$ cat config.mk
export PLATFORM = asap7
export DESIGN_NAME = instr_fetch_unit
export DESIGN_NICKNAME = d
export VERILOG_FILES = /design/src/rtl/instr_fetch_unit_pkg.sv /design/src/rtl/instr_fetch_unit_next_pc_mux.sv /design/src/rtl/instr_fetch_unit.sv
export SDC_FILE = /design/constraint.sdc
export NUM_CORES = 1
export LEC_CHECK = 0
export BUFFER_PORTS_ARGS = -buffer_cell BUFx2_ASAP7_75t_R
export CELL_PAD_IN_SITES_DETAIL_PLACEMENT = 1
export CELL_PAD_IN_SITES_GLOBAL_PLACEMENT = 1
export CORE_MARGIN = 0.75
export CORE_UTILIZATION = 39
export CORNER = TC
export DETAILED_ROUTE_END_ITERATION = 8
export MAX_ROUTING_LAYER = M5
export PLACE_DENSITY = 0.95
export SYNTH_ARGS = -nofsm -noshare
export SYNTH_HDL_FRONTEND = slang
export SYNTH_SLANG_ARGS = --single-unit
$ cat constraint.sdc
# times in ps, capacitances in fF
create_clock -name clk -period 450 [get_ports clk]
set_input_delay 90 -clock clk [delete_from_list [all_inputs] [get_ports clk]]
set_output_delay 90 -clock clk [all_outputs]
set_load 5 [all_outputs]
$ cat src/rtl/instr_fetch_unit_pkg.sv
// Shared fetch-stage definitions, also imported by the control unit.
package instr_fetch_unit_pkg;

  localparam int INSTR_W = 16;

  typedef enum logic [2:0] {
    ST_IDLE  = 3'd0,
    ST_FETCH = 3'd1,
    ST_WAIT  = 3'd2,
    ST_VALID = 3'd3,
    ST_FAULT = 3'd4
  } fetch_state_e;

  localparam logic [1:0] PCSRC_SEQ = 2'b00;
  localparam logic [1:0] PCSRC_BR  = 2'b01;
  localparam logic [1:0] PCSRC_JMP = 2'b10;
  localparam logic [1:0] PCSRC_RET = 2'b11;

  localparam logic [1:0] FAULT_NONE     = 2'b00;
  localparam logic [1:0] FAULT_MISALIGN = 2'b01;
  localparam logic [1:0] FAULT_RANGE    = 2'b10;

endpackage

$ cat src/rtl/instr_fetch_unit_next_pc_mux.sv
// Next-PC selection: sequential pc+2 (wrapping mod 2^16) or one of three redirects.
module next_pc_mux
  import instr_fetch_unit_pkg::*;
(
  input  logic [15:0] pc,
  input  logic [1:0]  pc_src,
  input  logic [15:0] branch_target,
  input  logic [15:0] jump_target,
  input  logic [15:0] ret_target,
  output logic [15:0] pc_plus2,
  output logic [15:0] next_pc
);

  // Adder plus 4:1 select; redirect targets pass through unchecked.
  always_comb begin
    pc_plus2 = pc + 16'd2;
    next_pc  = pc_plus2;
    case (pc_src)
      PCSRC_BR:  next_pc = branch_target;
      PCSRC_JMP: next_pc = jump_target;
      PCSRC_RET: next_pc = ret_target;
      default:   next_pc = pc_plus2;
    endcase
  end

endmodule

$ cat src/rtl/instr_fetch_unit.sv
// Fetch front-end: owns the PC, captures the instruction word into IR and
// hands it to the control unit with a valid/advance handshake.
module instr_fetch_unit
  import instr_fetch_unit_pkg::*;
#(
  parameter logic [15:0] RESET_PC   = 16'h0000,
  parameter int          IMEM_BYTES = 256,
  parameter int          MEM_LAT    = 0
) (
  input  logic                 clk,
  input  logic                 reset,
  input  logic                 start,
  output logic [15:0]          imem_addr,
  input  logic [INSTR_W-1:0]   imem_data,
  output logic [INSTR_W-1:0]   ir,
  output logic                 ir_valid,
  output logic [15:0]          pc,
  output logic [15:0]          pc_plus2,
  input  logic                 advance,
  input  logic [1:0]           pc_src,
  input  logic [15:0]          branch_target,
  input  logic [15:0]          jump_target,
  input  logic [15:0]          ret_target,
  output logic                 fault,
  output logic [1:0]           fault_code
);

  // Compared on 17 bits so a 64 KiB memory still has a representable limit.
  localparam logic [16:0] LAST_ADDR = 17'(IMEM_BYTES - 2);
  localparam logic [2:0]  WAIT_INIT = (MEM_LAT > 0) ? 3'(MEM_LAT - 1) : 3'd0;

  fetch_state_e       state_q, state_d;
  logic [15:0]        pc_q, pc_d;
  logic [INSTR_W-1:0] ir_q, ir_d;
  logic [2:0]         cnt_q, cnt_d;
  logic [1:0]         fault_code_q, fault_code_d;
  logic [15:0]        next_pc;

  next_pc_mux u_next_pc_mux (
    .pc            (pc_q),
    .pc_src        (pc_src),
    .branch_target (branch_target),
    .jump_target   (jump_target),
    .ret_target    (ret_target),
    .pc_plus2      (pc_plus2),
    .next_pc       (next_pc)
  );

  // Next-state logic; each input is honoured only in the state that owns it.
  always_comb begin
    state_d      = state_q;
    pc_d         = pc_q;
    ir_d         = ir_q;
    cnt_d        = cnt_q;
    fault_code_d = fault_code_q;
    case (state_q)
      ST_IDLE: begin
        if (start) state_d = ST_FETCH;
      end
      ST_FETCH: begin
        if (pc_q[0]) begin
          fault_code_d = FAULT_MISALIGN;
          state_d      = ST_FAULT;
        end else if ({1'b0, pc_q} > LAST_ADDR) begin
          fault_code_d = FAULT_RANGE;
          state_d      = ST_FAULT;
        end else if (MEM_LAT == 0) begin
          ir_d    = imem_data;
          state_d = ST_VALID;
        end else begin
          cnt_d   = WAIT_INIT;
          state_d = ST_WAIT;
        end
      end
      ST_WAIT: begin
        if (cnt_q == 3'd0) begin
          ir_d    = imem_data;
          state_d = ST_VALID;
        end else begin
          cnt_d = cnt_q - 3'd1;
        end
      end
      ST_VALID: begin
        if (advance) begin
          pc_d    = next_pc;
          state_d = ST_FETCH;
        end
      end
      ST_FAULT: begin
        state_d = ST_FAULT;
      end
      default: begin
        state_d = ST_IDLE;
      end
    endcase
  end

  // State and datapath registers; reset overrides everything, including a pending capture.
  always_ff @(posedge clk) begin
    if (reset) begin
      state_q      <= ST_IDLE;
      pc_q         <= RESET_PC;
      ir_q         <= '0;
      cnt_q        <= 3'd0;
      fault_code_q <= FAULT_NONE;
    end else begin
      state_q      <= state_d;
      pc_q         <= pc_d;
      ir_q         <= ir_d;
      cnt_q        <= cnt_d;
      fault_code_q <= fault_code_d;
    end
  end

  assign imem_addr  = pc_q;
  assign pc         = pc_q;
  assign ir         = ir_q;
  assign ir_valid   = (state_q == ST_VALID);
  assign fault      = (state_q == ST_FAULT);
  assign fault_code = fault_code_q;

endmodule

Word-level counts from Yosys, hierarchy flattened
Cells that the tools add are included.
{ "totals": {"output_inout_bits": 68, "ff_bits": 40, "input_bits": 70} }
{ "op_classes": {"add_sub_neg": 2, "muxes": 13, "order_cmp": 1, "n_bitwise": 1, "n_reduce_logical": 9, "eq_ne": 12} }
{ "op_table": {"columns": ["cell", "n"], "rows": [
  ["2-to-1 mux 16 bit", 3],
  ["case mux 16 bit (3 select lines)", 1],
  ["case mux 16 bit (2 select lines)", 1],
  ["adder 16 x 2 -> 16 bit, second input constant", 1],
  ["> comparator 16 x 8 -> 1 bit, second input constant", 1],
  ["2-to-1 mux 3 bit", 5],
  ["case mux 3 bit (5 select lines)", 1],
  ["inequality test 2 bit, second input constant", 4],
  ["== test 3 x 2 -> 1 bit, second input constant", 2],
  ["logical NOT 3 bit", 2],
  ["AND reduction 2 bit", 3],
  ["== test 2 bit, second input constant", 2],
  ["2-to-1 mux 2 bit", 2],
  ["AND reduction 4 bit", 1],
  ["nonzero test 2 bit", 2],
  ["== test 3 x 1 -> 1 bit, second input constant", 1],
  ["== test 3 bit, second input constant", 1],
  ["AND reduction 3 bit", 1],
  ["subtractor 3 x 1 -> 3 bit, second input constant", 1],
  ["== test 2 x 1 -> 1 bit, second input constant", 1],
  ["inequality test 2 x 1 -> 1 bit, second input constant", 1],
  ["NOT 1 bit", 1]
]} }

Logic depth before layout (Yosys ltp)
Gate-level depths: netlist (run 1).
{ "logic_depth": {"word_depth": 4, "ltp_mapped": 7} }

Modules after synthesis
Synthesis (run 1) repeated with hierarchy kept, for this count alone.
{ "unflattened": {"cells_unflattened": 316, "area_unflattened_um2": 38.331} }
{ "by_module_without_submodules": {"columns": ["mod", "seq_area_each_um2", "cells_each", "area_per_inst_um2", "n_inst"], "rows": [
  ["instr_fetch_unit", 11.664, 212, 26.958, 1],
  ["next_pc_mux", 0.000, 104, 11.372, 1]
]} }

Worst setup path before layout (run 1)
Ideal clock, no wire load.
{ "synth_path": {"kind": "reg2out", "startpoint": "register pc_q[1], in the netlist imem_addr[1]", "endpoint": "output port pc_plus2[15]", "slack_ps": 89.5, "arrival_time_ps": 270.5, "path_stages_with_launch": 5, "cell_sequence": "DFFHQNx1 OR3x1 OR4x1 OR3x1 XNOR2x2"} }
{ "synth_between": {"elab_chain_len": 1} }
{ "synth_rtl": {"columns": ["element", "line_no", "text"], "rows": [
  ["from (decl)", "instr_fetch_unit.sv:33", "logic [15:0] pc_q, pc_d;"],
  ["from (signal assigned)", "instr_fetch_unit.sv:108", "pc_q <= pc_d;"],
  ["adder 16 x 2 -> 16 bit", "instr_fetch_unit_next_pc_mux.sv:16", "pc_plus2 = pc + 16'd2;"],
  ["to (decl)", "instr_fetch_unit.sv:18", "output logic [15:0] pc_plus2,"]
]} }
Every way passes these cells.

Worst setup path in the final report (run 1)
Same ends and word-level chain as after synthesis.

==> results of run 1 <==
[worst paths after layout]
check | startpoint | endpoint
setup / recovery | imem_addr[1]$_SDFFE_PP0P_ | pc_plus2[15]
hold reg to reg | cnt_q[2]$_SDFFE_PP0P_ | cnt_q[2]$_SDFFE_PP0P_
hold / removal | cnt_q[2]$_SDFFE_PP0P_ | cnt_q[2]$_SDFFE_PP0P_
setup reg to reg | state_q[0]$_SDFFE_PP0P_ | ir[11]$_SDFFE_PP0P_
[layer usage]
layer,up-vias,wire length (um)
M7,-,0
M6,0,0
M5,0,35
M4,57,104
M3,242,486
M2,1815,387
M1,1357,-
[registers in the layout, indices dropped and copies added, names as in the netlist]
signal      flops
ir             16
fault_code      2
imem_addr      16
cnt_q           3
state_q         3
[layout by cell type (no fill, tap or decap), types with 2 or more instances in the layout]
cell,synthesis,routed
AND2x2_ASAP7_75t_R,23,23
AND3x1_ASAP7_75t_R,10,10
AND4x1_ASAP7_75t_R,4,4
AND5x1_ASAP7_75t_R,3,3
AO21x1_ASAP7_75t_R,46,46
AO221x1_ASAP7_75t_R,6,6
AO22x1_ASAP7_75t_R,4,4
AO32x1_ASAP7_75t_R,4,4
AOI21x1_ASAP7_75t_R,4,4
AOI221x1_ASAP7_75t_R,6,6
AOI22x1_ASAP7_75t_R,3,3
BUFx2_ASAP7_75t_R,31,142
BUFx3_ASAP7_75t_R,0,3
BUFx4f_ASAP7_75t_R,0,2
DFFHQNx1_ASAP7_75t_R,40,40
INVx1_ASAP7_75t_R,46,46
NAND2x1_ASAP7_75t_R,6,6
NOR2x1_ASAP7_75t_R,5,5
OA211x2_ASAP7_75t_R,25,25
OA21x2_ASAP7_75t_R,7,7
OAI21x1_ASAP7_75t_R,6,6
OR2x2_ASAP7_75t_R,3,3
OR3x1_ASAP7_75t_R,12,12
OR4x1_ASAP7_75t_R,8,8
OR5x1_ASAP7_75t_R,2,2
XNOR2x2_ASAP7_75t_R,9,9
[final cells by class]
type / instances / area (um2)
sequential: 40 / 11.7
timing repair buffer: 140 / 10.2
multi-input combinational: 203 / 21.7
fill: 748 / 47.7
clock buffer: 7 / 0.598
inverter: 46 / 2.01
tap: 72 / 2.10
[metrics by stage]
step	hold WS (ps)	instances	area (um2)	worst slack, ps	util
floorplan	56.0	325	38.4	89.5	-
global placement	57.7	501	47.8	84.3	0.497
detailed placement	59.5	501	47.8	80.0	0.497
CTS	57.2	508	48.4	14.2	0.503
global route	56.0	508	48.4	2.85	0.503
finish	59.1	508	48.4	13.7	0.503
[Yosys cell counts, drive strengths merged]
cell    number  area share
OR4          8       0.021
NAND2        7       0.017
OA211       25       0.076
BUF         36       0.078
AOI221       6       0.032
AO21        47        0.11
AO22         4       0.014
DFFHQN      40        0.30
AND5         3      0.0091
AOI211       1      0.0046
OAI21        6       0.018
AO221        6       0.023
XOR2         1      0.0042
AND2        23       0.052
AOI21        4       0.012
AO32         4       0.012
AO222        1      0.0046
AND3        11       0.025
OR3         12       0.027
XNOR2        9       0.038
NOR2         5       0.011
OR5          2      0.0061
AOI22        3       0.011
OA21         7       0.019
AND4         4       0.011
INV         46       0.052
OR2          4      0.0099
[cell families after synthesis]
kind of cell	Yosys count
DFF	40
xor gates and xnor gates	10
AOI/OAI and AO/OA	114
buffers and inverters	82
and+or+nand+nor	79
[power by group through the flow]
stage	clock (uW)	sequential [uW]	combinational, uW
after detailed placement	0	159	200
final	53.8	153	199
after global placement	0	158	196
after floorplan	0	157	165
after global routing	56.6	155	208
after CTS	54.2	153	200
==> out/results.ini, run 1 <==
[run_status]
run_status=complete, no violations

[yosys]
synth_area_per_cell_um2=0.118
ys_seq_elements=40
synth_area_um2=38.4
synth.distinct_cells=32
synthAdderAreaFrac=0
yosys.area_share.simple=0.191
yosysSeqAreaShare=0.304
synthXorXnorAreaFrac=0.0418
synth_comb_area_leader=compound AO/OA/AOI/OAI gates
synth_compound_gate_area_share=0.333
synth_nets=395
syn-instance-count=325
yosysWarnings=1

[timing]
grt_setup_unrepaired=no
timing_worst_slew_pin_value_ps=150
finClkSkew_ps=5.84
slew-limit-headroom=0.532
period_needed_ps=436
final_total_negative_setup_slack_ps=0
post-route-period-util=0.970
setup_viol=0
max_clock_freq_mhz=2290
final_hold_viol_count=0
number_of_pins_exceeding_their_max_slew_limit_in_the_final_report=0

[clock_tree]
cts_num_sinks=40
tritoncts=done
cts_setup_buffers=0
ctsLongestPathBuffers=2
cts_root_buf=BUFx2_ASAP7_75t_R
cts_repair_resize_count=0
clock_latency_ps=54
postCtsHoldBufs=0
cts-htree-levels=2
clkSlewWorstSetupHoldPaths_ps=39
cts_made_buffers=5

[die]
die-area_um2=130
i_o_pins=138
floorplan.initialDensity=0.400
std_cell_rows=36
die_w_um=11.4
die_height_um=11.4
fp.coreArea_um2=96.1

[critical_path]
worst_r2r_path_depth=5
crit_path_end_kind=output pin
worst-setup-path-type=flip-flop to output pin
crit_path_max_fanout=7
cpMaxStageDelayCell=DFFHQNx1_ASAP7_75t_R
crit_arrival_ps=346
worst_path_dominant_cell_family=simple AND/OR/NAND/NOR gates
critPathLaunchType=flip-flop
slowest_delay_ps=78
critical_path_required_ps=360
reg2reg_setup_slack_ps=107
critical_path.n_buffers_inverters=1
worst-path-stages=5
crit_path_frequent_cell=OR3x1_ASAP7_75t_R
crit_chain=OR3x1 > OR4x1 > OR3x1 > XNOR2x2 > BUFx2

[routing]
vias=3471
drcViolationCount=0
antenna_left=0
drt_wirelength_um=1010
detail_route.vias_per_cell=6.83
detailed_routing_iterations_pass_1=4
drt_iter0_drcs=128
wl_per_cell_um=1.99

[placed_design]
place.gp.congestion=0.584
port-buffer-count=137
detailedPlacementHpwl_um=823

[final_layout]
area_delta_synth_final_pct=25.9
nNetsFinal=506
num_antenna_cells=0
share_of_final_layout_standard_cells_stronger_than_drive_strength_1=0.505

[pwr]
vdd.ir_drop.worst_mv=2.73
p_int_uw=249
power_frac_seq=0.378
switching_share=0.386
pwr-share-comb=0.490
power.total_uw=406
power-per-cell-area_nw_per_um2=8390
power_frac_clock=0.133
p_sw_uw=157
cellLeakagePower_uw=0.0451

[global_routing]
first_global_vias=3525
grt.total_usage=0.121
grt_first_pass_wirelength_um=1630
gr-total-overflow=0
grt_busiest_layer=M2
globalRoutem2Util=0.200
m3_usage=0.190
gr-usage-m4=0.0418
maximum_number_of_pins_on_one_net_before_global_route_repair=24

[run]
drv.max_cap_violation_count=0

[min_path]
hold_depth=1
holdCritPathClass=flip-flop to flip-flop

(Power assumes the default switching activity.)
==> inputs of run 2 (changes only) <==
--- a/config.mk
+++ b/config.mk
@@ -14,6 +14,7 @@
 export DETAILED_ROUTE_END_ITERATION = 8
 export MAX_ROUTING_LAYER = M5
 export PLACE_DENSITY = 0.95
+export RECOVER_POWER = 100
 export SYNTH_ARGS = -nofsm -noshare
 export SYNTH_HDL_FRONTEND = slang
 export SYNTH_SLANG_ARGS = --single-unit
==> run 2 against run 1 <==
Effect of this change: design area decreased by 0.15%; global-route usage unchanged; largest cell class unchanged; count of clock-buffer cells in the layout unchanged.
==> out/results.ini, run 2 (synthesis gave the netlist of run 1 again) <==
[routing]
drt_iter0_drcs=123  ; was 128
antenna_left=0  ; unchanged
wl_per_cell_um=1.99  ; about the same
detailed_routing_iterations_pass_1=4  ; unchanged
detail_route.vias_per_cell=6.80  ; was 6.83
drcViolationCount=0  ; unchanged
vias=3455  ; was 3,471
drt_wirelength_um=1010  ; about the same

[placed_design]
place.gp.congestion=0.584  ; unchanged
place_worst_setup_slack_ps=80.0  ; unchanged
detailedPlacementHpwl_um=823  ; unchanged
place_inst=501  ; unchanged
port-buffer-count=137  ; unchanged

[timing]
finClkSkew_ps=5.81  ; was 5.84 ps
final_hold_viol_count=0  ; unchanged
period_needed_ps=435  ; was 436 ps
slew-limit-headroom=0.538  ; was 0.532
setup_viol=0  ; unchanged
finalWorstSetupSlack_ps=14.6  ; was 13.7 ps
final_total_negative_setup_slack_ps=0  ; unchanged
timing_worst_slew_pin_value_ps=148  ; was 150 ps
max_clock_freq_mhz=2300  ; was 2290 MHz
number_of_pins_exceeding_their_max_slew_limit_in_the_final_report=0  ; unchanged
post-route-period-util=0.968  ; was 0.970
grt_setup_unrepaired=no  ; unchanged

[run]
drv.max_cap_violation_count=0  ; unchanged

[clock_tree]
clock_latency_ps=54  ; about the same
cts-htree-levels=2  ; unchanged
postCtsHoldBufs=0  ; unchanged
cts_made_buffers=5  ; unchanged
clkSlewWorstSetupHoldPaths_ps=39  ; about the same
cts_setup_buffers=0  ; unchanged
cts_repair_resize_count=0  ; unchanged
ctsLongestPathBuffers=2  ; unchanged
cts_num_sinks=40  ; unchanged
cts_root_buf=BUFx2_ASAP7_75t_R  ; unchanged
tritoncts=done  ; unchanged

[pwr]
power-per-cell-area_nw_per_um2=8380  ; was 8390 nW/um2
switching_share=0.386  ; about the same
pwr-share-comb=0.489  ; was 0.490
power_frac_seq=0.379  ; was 0.378
vdd.ir_drop.worst_mv=2.73  ; about the same
p_sw_uw=156  ; was 157 uW
power_frac_clock=0.132  ; was 0.133
cellLeakagePower_uw=0.0450  ; was 0.0451 uW
p_int_uw=249  ; about the same

[min_path]
hold-path-endpoint=cnt_q[2]$_SDFFE_PP0P_  ; unchanged
hold_depth=1  ; unchanged
worst_hold_startpoint=cnt_q[2]$_SDFFE_PP0P_  ; unchanged
holdCritPathClass=flip-flop to flip-flop  ; unchanged

[die]
std_cell_rows=36  ; unchanged
die-area_um2=130  ; unchanged
die_height_um=11.4  ; unchanged
fp.coreArea_um2=96.1  ; unchanged
floorplan.initialDensity=0.400  ; unchanged
die_w_um=11.4  ; unchanged
i_o_pins=138  ; unchanged

[critical_path]
crit_path_max_fanout=7  ; unchanged
crit_path_end_kind=output pin  ; unchanged
worst_r2r_path_depth=5  ; unchanged
r2r_start=state_q[0]$_SDFFE_PP0P_  ; unchanged
critical_r2r_capture=ir[11]$_SDFFE_PP0P_  ; unchanged
crit_arrival_ps=345  ; was 346 ps
reg2reg_setup_slack_ps=81  ; was 107 ps
critPathLaunchType=flip-flop  ; unchanged
worst-setup-path-type=flip-flop to output pin  ; unchanged
critical_path_required_ps=360  ; about the same

[global_routing]
m3_usage=0.190  ; unchanged
gr-usage-m4=0.0418  ; unchanged
grt.total_usage=0.121  ; unchanged
gr-total-overflow=0  ; unchanged
grt_first_pass_wirelength_um=1630  ; unchanged
maximum_number_of_pins_on_one_net_before_global_route_repair=24  ; unchanged
globalRoutem2Util=0.200  ; unchanged
first_global_vias=3525  ; unchanged
grt_busiest_layer=M2  ; unchanged

[final_layout]
layout.cells.most_common_list=142 x BUFx2_ASAP7_75t_R, 46 x INVx1_ASAP7_75t_R, 46 x AO21x1_ASAP7_75t_R  ; unchanged
area_delta_synth_final_pct=25.7  ; was 25.9%
finish.cell_count_without_fillers=508  ; unchanged
share_of_final_layout_standard_cells_stronger_than_drive_strength_1=0.500  ; was 0.505
num_antenna_cells=0  ; unchanged
nNetsFinal=506  ; unchanged
most_common_cell_after_layout_fill_and_taps_aside=BUFx2_ASAP7_75t_R  ; unchanged

[run_status]
run_status=complete, no violations  ; unchanged

[run 2: changes by cell type in the layout (fill, tap and decap cells not counted)]
| cell | previous run | this run |
|---|---|---|
| AND3x1_ASAP7_75t_R | 10 | 11 |
| NAND2x2_ASAP7_75t_R | 1 | 0 |
| AND3x2_ASAP7_75t_R | 1 | 0 |
| NAND2x1_ASAP7_75t_R | 6 | 7 |
[run 2: area by class of cell]
class                           count  area (um2)
Tap cell                           72        2.10
Inverter                           46        2.01
Multi-Input combinational cell    203        21.7
Fill cell                         750        47.8
Clock buffer                        7       0.598
Sequential cell                    40        11.7
Timing Repair Buffer              140        10.2
[run 2: layer usage]
metal	vias up	wire length, um
M1	1357	-
M2	1815	390
M3	225	484
M4	58	98
M5	0	34
M6	0	0
M7	-	0
[run 2: power groups by stage]
stage	sequential, uW	combinational [uW]	clock, uW
floorplan	157	165	0
global placement	158	196	0
detailed placement	159	200	0
CTS	153	200	54.2
global route	155	206	56.6
finish	153	198	53.6
[run 2: worst max-delay path by stage]
stage / start / to / slack, ps / depth (start not counted)
2_1_floorplan: imem_addr[1]$_SDFFE_PP0P_ / pc_plus2[15] / 89 / 4
3_3_place_gp: imem_addr[1]$_SDFFE_PP0P_ / pc_plus2[15] / 84 / 5
3_5_place_dp: imem_addr[1]$_SDFFE_PP0P_ / pc_plus2[15] / 80 / 5
4_1_cts: imem_addr[1]$_SDFFE_PP0P_ / pc_plus2[15] / 14 / 5
5_1_grt: imem_addr[1]$_SDFFE_PP0P_ / pc_plus2[15] / 3 / 5
6_report: imem_addr[1]$_SDFFE_PP0P_ / pc_plus2[15] / 15 / 5
[run 2: worst max-delay path: stages (launching register included)]
cell and delay [ps]:
DFFHQNx1_ASAP7_75t_R 78, OR3x1_ASAP7_75t_R 47, OR4x1_ASAP7_75t_R 59, OR3x1_ASAP7_75t_R 46
XNOR2x2_ASAP7_75t_R 33, BUFx2_ASAP7_75t_R 27
[run 2: stage by stage]
step	instance area, um2	util	power [uW]	hold WS, ps
detailed placement	47.8	0.497	358	59.5
global route	48.3	0.503	418	56.0
CTS	48.4	0.503	408	57.2
global placement	47.8	0.497	355	57.7
finish	48.3	0.503	405	59.0
floorplan	38.4	-	322	56.0
==> inputs of run 3 (changes only) <==
==> constraint.sdc (replaced) <==
# times in ps, capacitances in fF
create_clock -name clk -period 450 [get_ports clk]
set_input_delay 90 -clock clk [delete_from_list [all_inputs] [get_ports clk]]
set_output_delay 90 -clock clk [all_outputs]
set_load 0.5 [all_outputs]
==> run 3 against run 2 <==
Effect of this change: sequential cell count did not move; clock skew shrank 0.65 ps; worst setup slack improved by 7.6 ps; critical path type unchanged; fmax up 1.8%.
==> out/results.ini, run 3 (synthesis gave the netlist of run 1 again) <==
[run_status]
run_status=complete, no violations  ; unchanged

[timing]
post-route-period-util=0.951  ; was 0.968
number_of_pins_exceeding_their_max_slew_limit_in_the_final_report=0  ; unchanged
final_hold_viol_count=0  ; unchanged
period_needed_ps=428  ; was 435 ps
setup_viol=0  ; unchanged
grt_setup_unrepaired=no  ; unchanged
timing_worst_slew_pin_value_ps=150  ; was 148 ps
slew-limit-headroom=0.532  ; was 0.538
max_clock_freq_mhz=2340  ; was 2300 MHz
final_total_negative_setup_slack_ps=0  ; unchanged
finClkSkew_ps=5.16  ; was 5.81 ps

[routing]
wl_per_cell_um=2.01  ; was 1.99 um
detailed_routing_iterations_pass_1=3  ; was 4
antenna_left=0  ; unchanged
detail_route.vias_per_cell=6.74  ; was 6.80
detail_route.wirelength.m2_um=382  ; was 390 um
wl_m4_um=109  ; was 98 um
drt_wirelength_um=1030  ; was 1010 um
sum_of_m3_wire_segment_lengths_after_detailed_routing_um=494  ; was 484 um
vias=3429  ; was 3,455
drt_iter0_drcs=73  ; was 123
drcViolationCount=0  ; unchanged

[final_layout]
nNetsFinal=506  ; unchanged
layout.cells.most_common_list=145 x BUFx2_ASAP7_75t_R, 46 x INVx1_ASAP7_75t_R, 46 x AO21x1_ASAP7_75t_R  ; was 142 x BUFx2_ASAP7_75t_R, 46 x INVx1_ASAP7_75t_R, 46 x AO21x1_ASAP7_75t_R
fin_util=0.503  ; about the same
share_of_final_layout_standard_cells_stronger_than_drive_strength_1=0.501  ; was 0.500
fill_count=729  ; was 750
area_delta_synth_final_pct=25.8  ; was 25.7%
most_common_cell_after_layout_fill_and_taps_aside=BUFx2_ASAP7_75t_R  ; unchanged
finish.cell_count_without_fillers=509  ; was 508
num_antenna_cells=0  ; unchanged

[clock_tree]
clkSlewWorstSetupHoldPaths_ps=37  ; was 39 ps
cts_setup_buffers=0  ; unchanged
cts-htree-levels=2  ; unchanged
tritoncts=done  ; unchanged
cts_repair_resize_count=0  ; unchanged
clock_latency_ps=55  ; was 54 ps
cts_root_buf=BUFx2_ASAP7_75t_R  ; unchanged
postCtsHoldBufs=0  ; unchanged
cts_made_buffers=5  ; unchanged
cts_num_sinks=40  ; unchanged
ctsLongestPathBuffers=2  ; unchanged

[global_routing]
maximum_number_of_pins_on_one_net_before_global_route_repair=26  ; was 24
grt.total_usage=0.122  ; was 0.121
gr-total-overflow=0  ; unchanged
first_global_vias=3503  ; was 3,525
grt_first_pass_wirelength_um=1630  ; about the same

[die]
die_w_um=11.4  ; unchanged
die-area_um2=130  ; unchanged
die_height_um=11.4  ; unchanged
std_cell_rows=36  ; unchanged
i_o_pins=138  ; unchanged
fp.coreArea_um2=96.1  ; unchanged
floorplan.initialDensity=0.400  ; unchanged

[critical_path]
critical_path_required_ps=360  ; about the same
crit_path_max_fanout=7  ; unchanged
crit_arrival_ps=338  ; was 345 ps
critPathLaunchType=flip-flop  ; unchanged
reg2reg_setup_slack_ps=85  ; was 81 ps
crit_path_end_kind=output pin  ; unchanged
worst-setup-path-type=flip-flop to output pin  ; unchanged

[run]
drv.max_cap_violation_count=0  ; unchanged

[placed_design]
detailedPlacementHpwl_um=837  ; was 823 um
place_inst=501  ; unchanged
port-buffer-count=137  ; unchanged
place.gp.congestion=0.578  ; was 0.584

[pwr]
pwr-share-comb=0.425  ; was 0.489
vdd.ir_drop.worst_mv=2.92  ; was 2.73 mV
p_sw_uw=113  ; was 156 uW
power-per-cell-area_nw_per_um2=7470  ; was 8380 nW/um2
switching_share=0.314  ; was 0.386
cellLeakagePower_uw=0.0450  ; about the same
power_frac_clock=0.149  ; was 0.132
p_int_uw=248  ; was 249 uW
power_frac_seq=0.426  ; was 0.379

[min_path]
holdCritPathClass=input pin to flip-flop  ; was flip-flop to flip-flop

[run 3: cell count changes in the layout (fill, tap and decap cells not counted)]
cell	change
BUFx2_ASAP7_75t_R	+3
BUFx3_ASAP7_75t_R	-1
BUFx4f_ASAP7_75t_R	-1
[run 3: critical path, stage by stage (launching register included)]
cell	delay, ps
DFFHQNx1_ASAP7_75t_R	78
OR3x1_ASAP7_75t_R	48
OR4x1_ASAP7_75t_R	59
OR3x1_ASAP7_75t_R	46
XNOR2x2_ASAP7_75t_R	33
BUFx2_ASAP7_75t_R	17
[run 3: worst paths after layout]
check	from	depth (start not counted)	to
min	reset	2	imem_addr[14]$_SDFFE_PP0P_
max	imem_addr[1]$_SDFFE_PP0P_	5	pc_plus2[15]
min reg2reg	cnt_q[2]$_SDFFE_PP0P_	1	cnt_q[2]$_SDFFE_PP0P_
max reg2reg	state_q[0]$_SDFFE_PP0P_	5	ir[12]$_SDFFE_PP0P_
[run 3: per-stage QoR]
step | power, uW | area [um2] | hold slack [ps] | setup WS [ps]
after floorplan | 279 | 38.4 | 56.0 | 123
after global placement | 312 | 47.8 | 57.8 | 95.6
after detailed placement | 315 | 47.8 | 60.5 | 88.6
after CTS | 365 | 48.4 | 57.7 | 22.1
after global routing | 375 | 48.3 | 56.0 | 11.9
final | 361 | 48.3 | 57.1 | 22.2
[run 3: power groups by stage]
stage          registers (uW)  clock network [uW]  logic [uW]
3_5_place_dp              159                   0         156
5_1_grt                   155                57.5         162
6_report                  153                53.8         153
4_1_cts                   154                54.6         157
3_3_place_gp              158                   0         153
2_1_floorplan             157                   0         122
[run 3: per-layer routing]
layer  vias to the layer above  track usage  share of wire
M4                          56       0.0439           0.11
M7                           -            -              0
M1                        1358            -              -
M3                         239        0.193           0.48
M2                        1776        0.191           0.37
M6                           0            -              0
M5                           0       0.0268          0.038
[run 3: final cells by class]
| type | count | area, um2 | area share |
|---|---|---|---|
| Inverter | 46 | 2.01 | 0.0417 |
| Timing Repair Buffer | 140 | 10.2 | 0.212 |
| Multi-Input combinational cell | 203 | 21.7 | 0.449 |
| Clock buffer | 8 | 0.627 | 0.0130 |
| Tap cell | 72 | 2.10 | 0.0435 |
| Sequential cell | 40 | 11.7 | 0.241 |
